File: src/rtl/boot_mem_bridge_if.sv
// Memory-port bundle for boot_mem_bridge: loader byte stream, core memory
// port, unified memory port and load status. The slave side is the bridge.
interface boot_mem_bridge_if #(
  parameter int ADDR_W = 16,
  parameter int DATA_W = 16
);
  // loader byte stream
  logic              rx_valid;
  logic [7:0]        rx_data;
  logic              rx_ready;
  // core memory port
  logic [ADDR_W-1:0] cpu_adr;
  logic [DATA_W-1:0] cpu_writedata;
  logic              cpu_memwrite;
  logic [DATA_W-1:0] cpu_readdata;
  logic              cpu_reset;
  // unified instruction/data memory
  logic [ADDR_W-1:0] mem_adr;
  logic [DATA_W-1:0] mem_wdata;
  logic              mem_we;
  logic [DATA_W-1:0] mem_rdata;
  // status
  logic              load_done;
  logic              load_err;
  logic [ADDR_W-1:0] load_count;

  modport slave (
    input  rx_valid, rx_data, cpu_adr, cpu_writedata, cpu_memwrite, mem_rdata,
    output rx_ready, cpu_readdata, cpu_reset, mem_adr, mem_wdata, mem_we,
           load_done, load_err, load_count
  );

  modport master (
    output rx_valid, rx_data, cpu_adr, cpu_writedata, cpu_memwrite, mem_rdata,
    input  rx_ready, cpu_readdata, cpu_reset, mem_adr, mem_wdata, mem_we,
           load_done, load_err, load_count
  );
endinterface

File: src/rtl/boot_mem_bridge.sv
// Boot loader bridge: after reset it owns the memory port, writes a
// length-prefixed big-endian byte image from address 0 while holding the core
// in reset, then turns into a transparent core<->memory pass-through.
module boot_mem_bridge #(
  parameter int ADDR_W     = 16,
  parameter int DATA_W     = 16,
  parameter int LOAD_WORDS = 256
) (
  input  logic              clk,
  input  logic              reset,
  boot_mem_bridge_if.slave  bus
);

  typedef enum logic [2:0] {
    CNT_HI, CNT_LO, DAT_HI, DAT_LO, WRITE, RUN, ERROR
  } state_e;

  localparam logic [15:0] LOAD_WORDS16 = 16'(LOAD_WORDS);

  state_e            state_q, state_d;
  logic [15:0]       n_q, n_d;          // image length in words from header
  logic [DATA_W-1:0] word_q, word_d;    // data word being assembled
  logic [ADDR_W-1:0] lc_q, lc_d;        // words written so far
  logic              cpu_reset_q, load_done_q, load_err_q;

  logic              rx_ready;
  logic              xfer;
  logic [15:0]       n_full;
  logic [ADDR_W-1:0] lc_inc;

  // Byte intake is open only in the header/data collection states.
  always_comb begin
    rx_ready = (state_q == CNT_HI) || (state_q == CNT_LO) ||
               (state_q == DAT_HI) || (state_q == DAT_LO);
  end

  assign xfer   = bus.rx_valid && rx_ready;
  assign n_full = {n_q[15:8], bus.rx_data};
  assign lc_inc = lc_q + ADDR_W'(1);

  // Next-state and datapath update; every register holds unless a byte
  // transfer or the single WRITE cycle moves it.
  always_comb begin
    state_d = state_q;
    n_d     = n_q;
    word_d  = word_q;
    lc_d    = lc_q;
    unique case (state_q)
      CNT_HI: if (xfer) begin
        n_d[15:8] = bus.rx_data;
        state_d   = CNT_LO;
      end
      CNT_LO: if (xfer) begin
        n_d[7:0] = bus.rx_data;
        if (n_full == 16'd0)              state_d = RUN;
        else if (n_full > LOAD_WORDS16)   state_d = ERROR;
        else                              state_d = DAT_HI;
      end
      DAT_HI: if (xfer) begin
        word_d[15:8] = bus.rx_data;
        state_d      = DAT_LO;
      end
      DAT_LO: if (xfer) begin
        word_d[7:0] = bus.rx_data;
        state_d     = WRITE;
      end
      WRITE: begin
        lc_d    = lc_inc;
        state_d = (16'(lc_inc) == n_q) ? RUN : DAT_HI;
      end
      RUN:     state_d = RUN;
      ERROR:   state_d = ERROR;
      default: state_d = ERROR;
    endcase
  end

  // FSM state, datapath registers and registered status outputs.
  always_ff @(posedge clk or negedge reset) begin
    if (!reset) begin
      state_q     <= CNT_HI;
      n_q         <= '0;
      word_q      <= '0;
      lc_q        <= '0;
      cpu_reset_q <= 1'b1;
      load_done_q <= 1'b0;
      load_err_q  <= 1'b0;
    end else begin
      state_q     <= state_d;
      n_q         <= n_d;
      word_q      <= word_d;
      lc_q        <= lc_d;
      cpu_reset_q <= (state_d != RUN);
      load_done_q <= (state_d == RUN);
      load_err_q  <= (state_d == ERROR);
    end
  end

  // Memory port mux: the core only reaches memory once RUN is entered, so a
  // core store during load can never land.
  always_comb begin
    bus.mem_adr   = lc_q;
    bus.mem_wdata = word_q;
    bus.mem_we    = 1'b0;
    if (state_q == RUN) begin
      bus.mem_adr   = bus.cpu_adr;
      bus.mem_wdata = bus.cpu_writedata;
      bus.mem_we    = bus.cpu_memwrite;
    end else if (state_q == WRITE) begin
      bus.mem_we    = 1'b1;
    end
  end

  assign bus.rx_ready     = rx_ready;
  assign bus.cpu_readdata = bus.mem_rdata;
  assign bus.cpu_reset    = cpu_reset_q;
  assign bus.load_done    = load_done_q;
  assign bus.load_err     = load_err_q;
  assign bus.load_count   = lc_q;

endmodule

File: src/flat_wrapper.sv
// flat-port wrapper written by rule: the top's interface ports become plain ports
module boot_mem_bridge_flat 
#(
  parameter int ADDR_W     = 16,
  parameter int DATA_W     = 16,
  parameter int LOAD_WORDS = 256
)
  (clk, reset, bus_rx_valid, bus_rx_data, bus_cpu_adr, bus_cpu_writedata, bus_cpu_memwrite, bus_mem_rdata, bus_rx_ready, bus_cpu_readdata, bus_cpu_reset, bus_mem_adr, bus_mem_wdata, bus_mem_we, bus_load_done, bus_load_err, bus_load_count);
  boot_mem_bridge_if #(.ADDR_W(ADDR_W), .DATA_W(DATA_W)) bus_i ();
  input  logic clk;
  input  logic reset;
  input wire logic [$bits(bus_i.rx_valid)-1:0] bus_rx_valid;
  input wire logic [$bits(bus_i.rx_data)-1:0] bus_rx_data;
  input wire logic [$bits(bus_i.cpu_adr)-1:0] bus_cpu_adr;
  input wire logic [$bits(bus_i.cpu_writedata)-1:0] bus_cpu_writedata;
  input wire logic [$bits(bus_i.cpu_memwrite)-1:0] bus_cpu_memwrite;
  input wire logic [$bits(bus_i.mem_rdata)-1:0] bus_mem_rdata;
  output wire logic [$bits(bus_i.rx_ready)-1:0] bus_rx_ready;
  output wire logic [$bits(bus_i.cpu_readdata)-1:0] bus_cpu_readdata;
  output wire logic [$bits(bus_i.cpu_reset)-1:0] bus_cpu_reset;
  output wire logic [$bits(bus_i.mem_adr)-1:0] bus_mem_adr;
  output wire logic [$bits(bus_i.mem_wdata)-1:0] bus_mem_wdata;
  output wire logic [$bits(bus_i.mem_we)-1:0] bus_mem_we;
  output wire logic [$bits(bus_i.load_done)-1:0] bus_load_done;
  output wire logic [$bits(bus_i.load_err)-1:0] bus_load_err;
  output wire logic [$bits(bus_i.load_count)-1:0] bus_load_count;
  assign bus_i.rx_valid = bus_rx_valid;
  assign bus_i.rx_data = bus_rx_data;
  assign bus_i.cpu_adr = bus_cpu_adr;
  assign bus_i.cpu_writedata = bus_cpu_writedata;
  assign bus_i.cpu_memwrite = bus_cpu_memwrite;
  assign bus_i.mem_rdata = bus_mem_rdata;
  assign bus_rx_ready = bus_i.rx_ready;
  assign bus_cpu_readdata = bus_i.cpu_readdata;
  assign bus_cpu_reset = bus_i.cpu_reset;
  assign bus_mem_adr = bus_i.mem_adr;
  assign bus_mem_wdata = bus_i.mem_wdata;
  assign bus_mem_we = bus_i.mem_we;
  assign bus_load_done = bus_i.load_done;
  assign bus_load_err = bus_i.load_err;
  assign bus_load_count = bus_i.load_count;
  boot_mem_bridge #(.ADDR_W(ADDR_W), .DATA_W(DATA_W), .LOAD_WORDS(LOAD_WORDS)) u_core (.clk(clk), .reset(reset), .bus(bus_i));
endmodule
File: config.mk
export PLATFORM = ihp-sg13g2
export DESIGN_NAME = boot_mem_bridge_flat
export DESIGN_NICKNAME = d
export VERILOG_FILES = /design/src/rtl/boot_mem_bridge_if.sv /design/src/rtl/boot_mem_bridge.sv /design/src/flat_wrapper.sv
export SDC_FILE = /design/constraint.sdc
export NUM_CORES = 1
export LEC_CHECK = 0
export ABC_CLOCK_PERIOD_IN_PS = 1600
export BUFFER_PORTS_ARGS = -buffer_cell sg13g2_buf_1
export CAP_MARGIN = 20
export CORE_ASPECT_RATIO = 0.75
export CORE_MARGIN = 20
export CORE_UTILIZATION = 52
export CTS_CLUSTER_DIAMETER = 40
export DETAILED_ROUTE_END_ITERATION = 7
export HOLD_SLACK_MARGIN = 0.05
export PLACE_DENSITY = 0.83
export SLEW_MARGIN = 0
export SYNTH_ARGS = -nofsm -noshare
export SYNTH_HDL_FRONTEND = slang
export SYNTH_SLANG_ARGS = --single-unit
File: constraint.sdc
create_clock -name clk -period 1.6 [get_ports clk]
set_input_delay 0.16 -clock clk [delete_from_list [all_inputs] [get_ports clk]]
set_output_delay 0.16 -clock clk [all_outputs]
set_load 0.01 [all_outputs]
* Yosys cells after proc, flatten, opt, wreduce, memory -nomap -nowiden *
Index checks and enable logic that the tools add are counted.

cells by class
  magnitude comparators = 1
  equality and inequality tests = 9
  reduce and logical (&&, ||, !) cells = 10
  add/subtract/negate cells = 1
  multiplexer cells = 12

operators with widths
  kind                   number
  $mux 16                2
  $mux 3                 7
  $pmux 3 s6             1
  $add 16x1->16 const B  1
  $eq 16x16->1           1
  $gt 16x9->1 const B    1
  $logic_not 16->1       1
  $eq 3x3->1 const B     4
  $reduce_and 2->1       4
  $eq 3x2->1 const B     2
  $eq 3x1->1 const B     1
  $logic_not 3->1        1
  $logic_or 1x1->1       3
  $ne 3x3->1 const B     1
  $mux 1                 2
  $logic_and 1x1->1      1

storage, ports and cells
  register bits = 54
  logic and storage cells = 42

* Longest topological paths before layout *
Gate-level depths: netlist of the first run.

  word-level depth = 8
  mapped depth = 8
  mapped depth without buffers = 7

* Worst setup path before layout of the first run *
Ideal clock, no wire load.

  path kind = reg-to-reg
  start point = reg u_core.lc_q[0], in the netlist u_core.bus.load_count[0]
  end point = reg u_core.cpu_reset_q, in the netlist u_core.bus.cpu_reset
  data arrival time = 1.288 ns
  path buffers = 1
  stages on the path, launching flop included = 9
  period minus slack after synthesis = 1.418 ns
  library setup time = 0.131 ns
  path slack = 0.182 ns
  cells stage by stage = dfrbpq_1 -> and3_1 -> buf_8 -> nand4_1 -> nor2_1 -> xnor2_1 -> nor4_1 -> nand4_1 -> a22oi_1

between the ends
  word-level cells in the longest chain between the ends = 5

RTL lines
  element                 RTL line               text
  start, declared         boot_mem_bridge.sv:23  logic [ADDR_W-1:0] lc_q, lc_d;
  start signal, assigned  boot_mem_bridge.sv:91  lc_q <= lc_d;
  $add 16x1->16           boot_mem_bridge.sv:39  assign lc_inc = lc_q + ADDR_W'(1);
  $eq 16x16->1            boot_mem_bridge.sv:69  state_d = (16'(lc_inc) == n_q) ? RUN : DAT_HI;
  $mux 3                  boot_mem_bridge.sv:69
  $pmux 3 s6              boot_mem_bridge.sv:48  unique case (state_q)
  $ne 3x3->1              boot_mem_bridge.sv:92  cpu_reset_q <= (state_d != RUN);
  end signal, assigned    boot_mem_bridge.sv:92
  end, declared           boot_mem_bridge.sv:24  logic cpu_reset_q, load_done_q, load_err_q;

No other way between the ends.
A chain may end at the register's enable or synchronous reset.

* Final worst setup path of the first run *
  start point = reg u_core.lc_q[10], in the netlist u_core.bus.load_count[10]
  end point = reg u_core.cpu_reset_q, in the netlist u_core.bus.cpu_reset

Same word-level chain as after synthesis.

==> results of run 1 <==
[power groups by stage]
stage	registers [uW]	logic, uW	clock network [uW]
global route	2860	1960	560
CTS	2810	1770	507
detailed placement	2830	1760	0
global placement	2810	1690	0
finish	2810	1780	494
floorplan	2760	1230	0
[placed cells by master, fill, tap and decap left out, types with 6 or more instances in the layout]
master    synthesis  final
xor2_1           11     11
inv_1             8     10
nand4_1           7      7
dfrbpq_1         54     50
and2_1           13     13
a22oi_1           6      6
o21ai_1          13     13
mux2_1           63     63
buf_4             2     13
xnor2_1          20     20
nand3_1          10     10
nor2_1           18     17
nand2_1          19     19
nand2b_1          6      6
a21oi_1           7      7
buf_1            25    130
[registers in the layout, summed over array words and instances, names as in the netlist]
name                   count
u_core.bus.load_count     16
u_core.bus.cpu_reset       1
u_core.n_q                16
u_core.state_q             3
u_core.bus.load_err        1
u_core.word_q             16
u_core.bus.load_done       1
[metal layers]
| metal | global-route usage | vias up | part of all wire | wire length (microns) |
|---|---|---|---|---|
| Metal1 | - | 1399 | - | - |
| Metal2 | 0.190 | 1192 | 0.50 | 6330 |
| Metal3 | 0.135 | 70 | 0.47 | 5900 |
| Metal4 | 0.000424 | 4 | 0.027 | 344 |
| Metal5 | 0 | - | 0.0031 | 39 |
[layout make-up]
type | instances | area share
clock buffer | 9 | 0.0192
inverter | 8 | 0.00640
timing repair buffer | 139 | 0.154
multi-input combinational | 231 | 0.429
clock inverter | 2 | 0.00160
sequential | 54 | 0.390
[critical path, stage by stage, from the launching register on]
cell      delay, ps
dfrbpq_1        250
nand3_1         190
nor2_2          120
nand4_1         160
xnor2_1         150
nor4_2          220
nand4_1         220
a22oi_1         100
[synth_stat cells]
| cell type | n |
|---|---|
| nor2_1 | 18 |
| nor4_2 | 2 |
| and4_1 | 2 |
| and4_2 | 1 |
| and2_1 | 13 |
| nor3_1 | 5 |
| inv_1 | 8 |
| buf_8 | 2 |
| buf_2 | 2 |
| nor2b_1 | 4 |
| nor2_2 | 2 |
| a22oi_1 | 6 |
| or4_1 | 2 |
| a21o_1 | 2 |
| buf_4 | 2 |
| xor2_1 | 11 |
| nand2_1 | 19 |
| dfrbpq_1 | 54 |
| xnor2_1 | 20 |
| nor4_1 | 6 |
| and3_1 | 2 |
| nor3_2 | 1 |
| nand2b_1 | 6 |
| nand3_1 | 10 |
| a21oi_1 | 7 |
| nand3b_1 | 2 |
| a221oi_1 | 2 |
| o21ai_1 | 13 |
| buf_1 | 25 |
| mux2_1 | 63 |
| or2_1 | 5 |
| nand4_1 | 7 |
[through the flow]
stage	util	setup slack [ps]	setup TNS, ps
after floorplan	-	182	0
after global placement	0.617	134	0
after detailed placement	0.617	46.7	0
after CTS	0.633	25.8	0
after global routing	0.639	-34.4	-67.0
final	0.639	63.8	0
[kinds of logic (layout without fill, tap and decap cells)]
kind of cell / count (synthesis) / after routing / synth area share
DFF: 54 / 54 / 0.451
xor gates and xnor gates: 31 / 31 / 0.0767
buffers and inverters: 39 / 158 / 0.0544
and+or+nand+nor: 107 / 107 / 0.172
muxes: 63 / 63 / 0.195
AOI/OAI and AO/OA: 30 / 30 / 0.0513
[path summary, 6_finish.rpt]
path / start / endpoint / slack, ps / cells past startpoint
worst max-delay path: u_core.bus.load_count[10] / u_core.bus.cpu_reset / 60 / 7
worst min-delay path: bus_rx_data[5] / u_core.n_q[5] / 150 / 3
worst max register to register: u_core.bus.load_count[10] / u_core.bus.cpu_reset / 60 / 7
worst min register to register: u_core.bus.load_count[9] / u_core.bus.load_count[9] / 310 / 1
max in group asynchronous: reset / u_core.bus.load_count[13] / 950 / 3
min in group asynchronous: reset / u_core.word_q[7] / 190 / 1
[timing repair]
action,CTS,global route
pin swaps,1,7
gates resized for setup,0,7
endpoints found under the setup margin,31,5
gates cloned,0,0
setup buffers,3,5
hold buffers,0,0
==> results by group, run 1 <==
Run status
  – Status: finished, final reports clean

Pwr
  – NetSw: 1410 uW
  – Share of power burned in registers: 0.553
  – Worst vdd ir: 9.26 mV
  – PD cells: 747 nW/um^2
  – Switch share: 0.277
  – P_int: 3670 uW
  – Clock Power Share: 0.097
  – Leakage: 0.276 uW
  – Combinational power share: 0.349
  – PnR Total Power: 5080 uW

Yosys
  – Distinct cells, synth: 32
  – Yosys top cell area share: 0.451
  – Synth area leaders: dfrbpq_1 (45%), mux2_1 (19%), xnor2_1 (4.9%)
  – Synth warn: 1
  – Mapped Cells: 324
  – Post-synthesis sequential area ratio: 0.451
  – Mapped Area: 5870 sq um
  – Seq cells post-synth: 54
  – Syn avg cell area: 18.1 sq um
  – Cell taking the most area after synthesis: dfrbpq_1
  – Net count after synthesis: 384

Critical path
  – Kind of critical path: reg -> reg
  – Critical Path Fanout Max: 5
  – CP startpoint kind: flip-flop
  – Arrival time worst endpoint: 1650 ps
  – CP endpoint kind: flip-flop
  – WP data required: 1710 ps

Min path
  – Worst Hold Class: in -> reg

Timing
  – Clock Skews: 4.53 ps
  – Fin crit share: 0.960
  – Tmin final: 1540 ps
  – Max Freq: 0.651 GHz
  – Final setup fails: 0
  – Max-fanout violation count: 0
  – Worst-margin pin slew: 403 ps
  – Hold Slack: 154 ps
  – Rel. slew slack: 0.839
  – Final Hold Fails: 0
  – Pins Over Slew Limit: 0

Clock tree
  – CTS tree: built
  – Clock root buffer: buf_4
  – Reg clk slew, reported paths: 50 ps
  – Worst skew pair latency: 240 ps
  – Cts bufs inserted: 9
  – CTS H-tree depth: 3
  – CTS Buffer Depth: 2
  – Sink Count: 54

Floorplan
  – Core box area: 10600 sq um
  – N_taps: 0
  – Vert. Die Dim: 132 microns
  – Row cnt: 23
  – Die Footprint: 21500 sq um
  – Die X: 163 microns
  – Initial Utilization: 0.551
  – # IOs: 129

Finish
  – Cell area after layout: 6800 sq um
  – Multi-input logic area: 2920 sq um
  – Area growth syn-to-layout: 15.9%
  – Non-Filler Instances: 443
  – Nets: 503
  – Filler cell count: 538
  – # diodes: 0
  – FF+latch area: 2650 sq um
  – Share of cells above drive strength 1: 0.0700

Route
  – Antenna Nets Post-Route: 0
  – Drt first-iter violations: 91
  – Total wire length: 12.6 mm
  – Post-route DRC: 0
  – Via density: 6.02
  – Wire length per cell: 28.5 microns
  – Drt pass-1 iters: 4
  – Via count: 2665

Placement
  – # port buffers: 96
  – GPL Wtd Cong: 0.585
  – Dpl cells: 424
  – Placed cell areas: 6570 sq um
  – DP HPWL: 10.2 mm

Global route
  – Largest net degree at the start of global routing: 9
  – Vias in the first global route: 2775
  – Remaining Overflow, GRT: 0
  – First-pass GRT wire length: 19.2 mm
  – Total Routing Usage GR: 0.0800
  – Initial antenna violation count: 0

Job
  – Max-Cap Viols: 0
(Power assumes the default switching activity.)
==> run 2, diff against run 1 <==
--- a/config.mk
+++ b/config.mk
@@ -14,7 +14,7 @@
 export CTS_CLUSTER_DIAMETER = 40
 export DETAILED_ROUTE_END_ITERATION = 7
 export HOLD_SLACK_MARGIN = 0.05
-export PLACE_DENSITY = 0.83
+export PLACE_DENSITY = 0.88
 export SLEW_MARGIN = 0
 export SYNTH_ARGS = -nofsm -noshare
 export SYNTH_HDL_FRONTEND = slang
==> run 2 against run 1 <==
  * Die area is the same
  * Via count is essentially flat
  * Total power shrank 0.62%
  * Sequential power is essentially flat
  * Setup slack lost 28 ps
==> results by group, run 2 (synthesized netlist as in run 1, its figures left out) <==
Timing
  – Max-fanout violation count: 0 (unchanged)
  – Rel. slew slack: 0.854 (was 0.839)
  – Worst-margin pin slew: 366 ps (was 403 ps)
  – Final setup fails: 0 (unchanged)
  – Clock Skews: 5.20 ps (was 4.53 ps)
  – Fin crit share: 0.978 (was 0.960)
  – Pins Over Slew Limit: 0 (unchanged)
  – Tmin final: 1560 ps (was 1540 ps)
  – Final Hold Fails: 0 (unchanged)
  – Max Freq: 0.639 GHz (was 0.651 GHz)

Clock tree
  – Clock root buffer: buf_4 (unchanged)
  – Reg clk slew, reported paths: 50 ps (about the same)
  – CTS Buffer Depth: 2 (unchanged)
  – Worst skew pair latency: 240 ps (about the same)
  – CTS H-tree depth: 3 (unchanged)
  – CTS tree: built (unchanged)
  – Sink Count: 54 (unchanged)
  – Cts bufs inserted: 9 (unchanged)

Critical path
  – Buf/Inv on CP: 0 (unchanged)
  – Biggest cell delay along the critical path: 280 ps (was 250 ps)
  – Family with the most delay on the worst path: simple AND/OR/NAND/NOR gates (unchanged)
  – CP endpoint kind: flip-flop (unchanged)
  – Kind of critical path: reg -> reg (unchanged)
  – CP most frequent cell: nand4_1 (unchanged)
  – CP Depth: 7 (unchanged)
  – Critical path destination: u_core.bus.cpu_reset (unchanged)
  – R2R Path End: u_core.bus.cpu_reset (unchanged)
  – R2r setup slk: 40 ps (was 60 ps)
  – Slowest CP cell: nor4_1 (was dfrbpq_1)
  – Cell Chain, Critical Path: and2_1 > nand4_1 > nor2_1 > xnor2_1 > nor4_1 > nand4_1 > a22oi_1 (was nand3_1 > nor2_2 > nand4_1 > xnor2_1 > nor4_2 > nand4_1 > a22oi_1)
  – Worst r2r src: u_core.bus.load_count[6] (was u_core.bus.load_count[10])
  – R2R depth: 7 (unchanged)
  – WP data required: 1710 ps (about the same)
  – Arrival time worst endpoint: 1670 ps (was 1650 ps)
  – Crit path from: u_core.bus.load_count[6] (was u_core.bus.load_count[10])
  – CP startpoint kind: flip-flop (unchanged)
  – Critical Path Fanout Max: 6 (was 5)

Floorplan
  – Die X: 163 microns (unchanged)
  – Vert. Die Dim: 132 microns (unchanged)
  – Initial Utilization: 0.551 (unchanged)
  – # IOs: 129 (unchanged)
  – Row cnt: 23 (unchanged)
  – N_taps: 0 (unchanged)
  – Die Footprint: 21500 sq um (unchanged)
  – Core box area: 10600 sq um (unchanged)

Pwr
  – PD cells: 750 nW/um^2 (was 747 nW/um^2)
  – Worst vdd ir: 7.24 mV (was 9.26 mV)
  – Leakage: 0.282 uW (was 0.276 uW)

Finish
  – Nets: 499 (was 503)
  – Commonest non-fill, non-tap cells in the layout: buf_1 (130), mux2_1 (63), dfrbpq_1 (51) (was buf_1 (130), mux2_1 (63), dfrbpq_1 (50))
  – # diodes: 0 (unchanged)
  – Area growth syn-to-layout: 14.8% (was 15.9%)
  – Non-Filler Instances: 439 (was 443)
  – Share of cells above drive strength 1: 0.0569 (was 0.0700)
  – Most common cell after layout, fill and taps aside: buf_1 (unchanged)
  – Finished Core Util: 0.633 (was 0.639)

Placement
  – GPL Wtd Cong: 0.571 (was 0.585)
  – DP HPWL: 10.1 mm (was 10.2 mm)
  – # port buffers: 96 (unchanged)
  – Dpl cells: 423 (was 424)

Route
  – Drt pass-1 iters: 4 (unchanged)
  – Via count: 2663 (was 2665)
  – Drt first-iter violations: 105 (was 91)
  – Wire length per cell: 28.2 microns (was 28.5 microns)
  – Post-route DRC: 0 (unchanged)
  – Total wire length: 12.4 mm (was 12.6 mm)
  – Antenna Nets Post-Route: 0 (unchanged)
  – Via density: 6.07 (was 6.02)

Global route
  – Initial antenna violation count: 0 (unchanged)
  – Remaining Overflow, GRT: 0 (unchanged)
  – Largest net degree at the start of global routing: 9 (unchanged)
  – Vias in the first global route: 2808 (was 2775)
  – Total Routing Usage GR: 0.0765 (was 0.0800)
  – First-pass GRT wire length: 18.6 mm (was 19.2 mm)

Job
  – Max-Cap Viols: 0 (unchanged)

Min path
  – Worst Hold Class: in -> reg (unchanged)

Run status
  – Status: finished, final reports clean (unchanged)
-- run 2: changes by cell type in the layout (fill, tap and decap cells not counted) --
cell	delta
buf_2	-1
buf_4	-3
nor4_2	-1
dfrbpq_2	-1
nor4_1	+1
dfrbpq_1	+1
-- run 2: timing repair --
action                                  CTS  global route
hold endpoints to repair                  0             0
setup buffers                             0             5
resized for setup                         0             6
hold buffers                              0             0
endpoints found under the setup margin    0            16
-- run 2: worst register-to-register path: stages, from the launching register on --
cell and delay, ps:
dfrbpq_1 260, and2_1 130, nand4_1 180, nor2_1 120
xnor2_1 90, nor4_1 280, nand4_1 250, a22oi_1 120
-- run 2: power breakdown --
group	internal [uW]	total [uW]	switching (uW)
registers	2540	2820	282
logic	906	1740	835
clock network	211	492	281
total	3650	5050	1400
-- run 2: through the flow --
step                cell area (sq um)  total power, uW  TNS, ps  hold slack [ps]  setup slack [ps]
floorplan                        5870             3990        0              256               182
global placement                 6540             4490        0              311               173
detailed placement               6540             4560        0              311              85.6
CTS                              6690             5060        0              141              26.3
global route                     6740             5320    -5.06              155             -5.06
finish                           6740             5050        0              149              35.7
-- run 2: worst min path at each step --
| stage | startpoint | endpoint | slack, ps | cells after the start |
|---|---|---|---|---|
| floorplan | reset | u_core.bus.cpu_reset | 260 | 0 |
| global placement | u_core.word_q[4] | u_core.word_q[4] | 310 | 1 |
| detailed placement | u_core.word_q[10] | u_core.word_q[10] | 310 | 1 |
| CTS | bus_rx_data[5] | u_core.n_q[5] | 140 | 3 |
| global route | bus_rx_data[5] | u_core.n_q[5] | 150 | 3 |
| finish | bus_rx_data[5] | u_core.n_q[5] | 150 | 3 |
-- run 2: layer usage --
layer / vias up / global-route usage / routed length [microns]
Metal1: 1384 / - / -
Metal2: 1231 / 0.174 / 6150
Metal3: 48 / 0.136 / 6060
Metal4: 0 / 0 / 152
Metal5: - / 0 / 0
-- run 2: area by class of cell --
cell class	count	area, sq um
flip-flops and latches	54	2650
inverters	8	43.5
repair buffers	135	994
clock buffers	9	131
multi-input cells	231	2900
fillers	530	3910
clock inverters	2	10.9
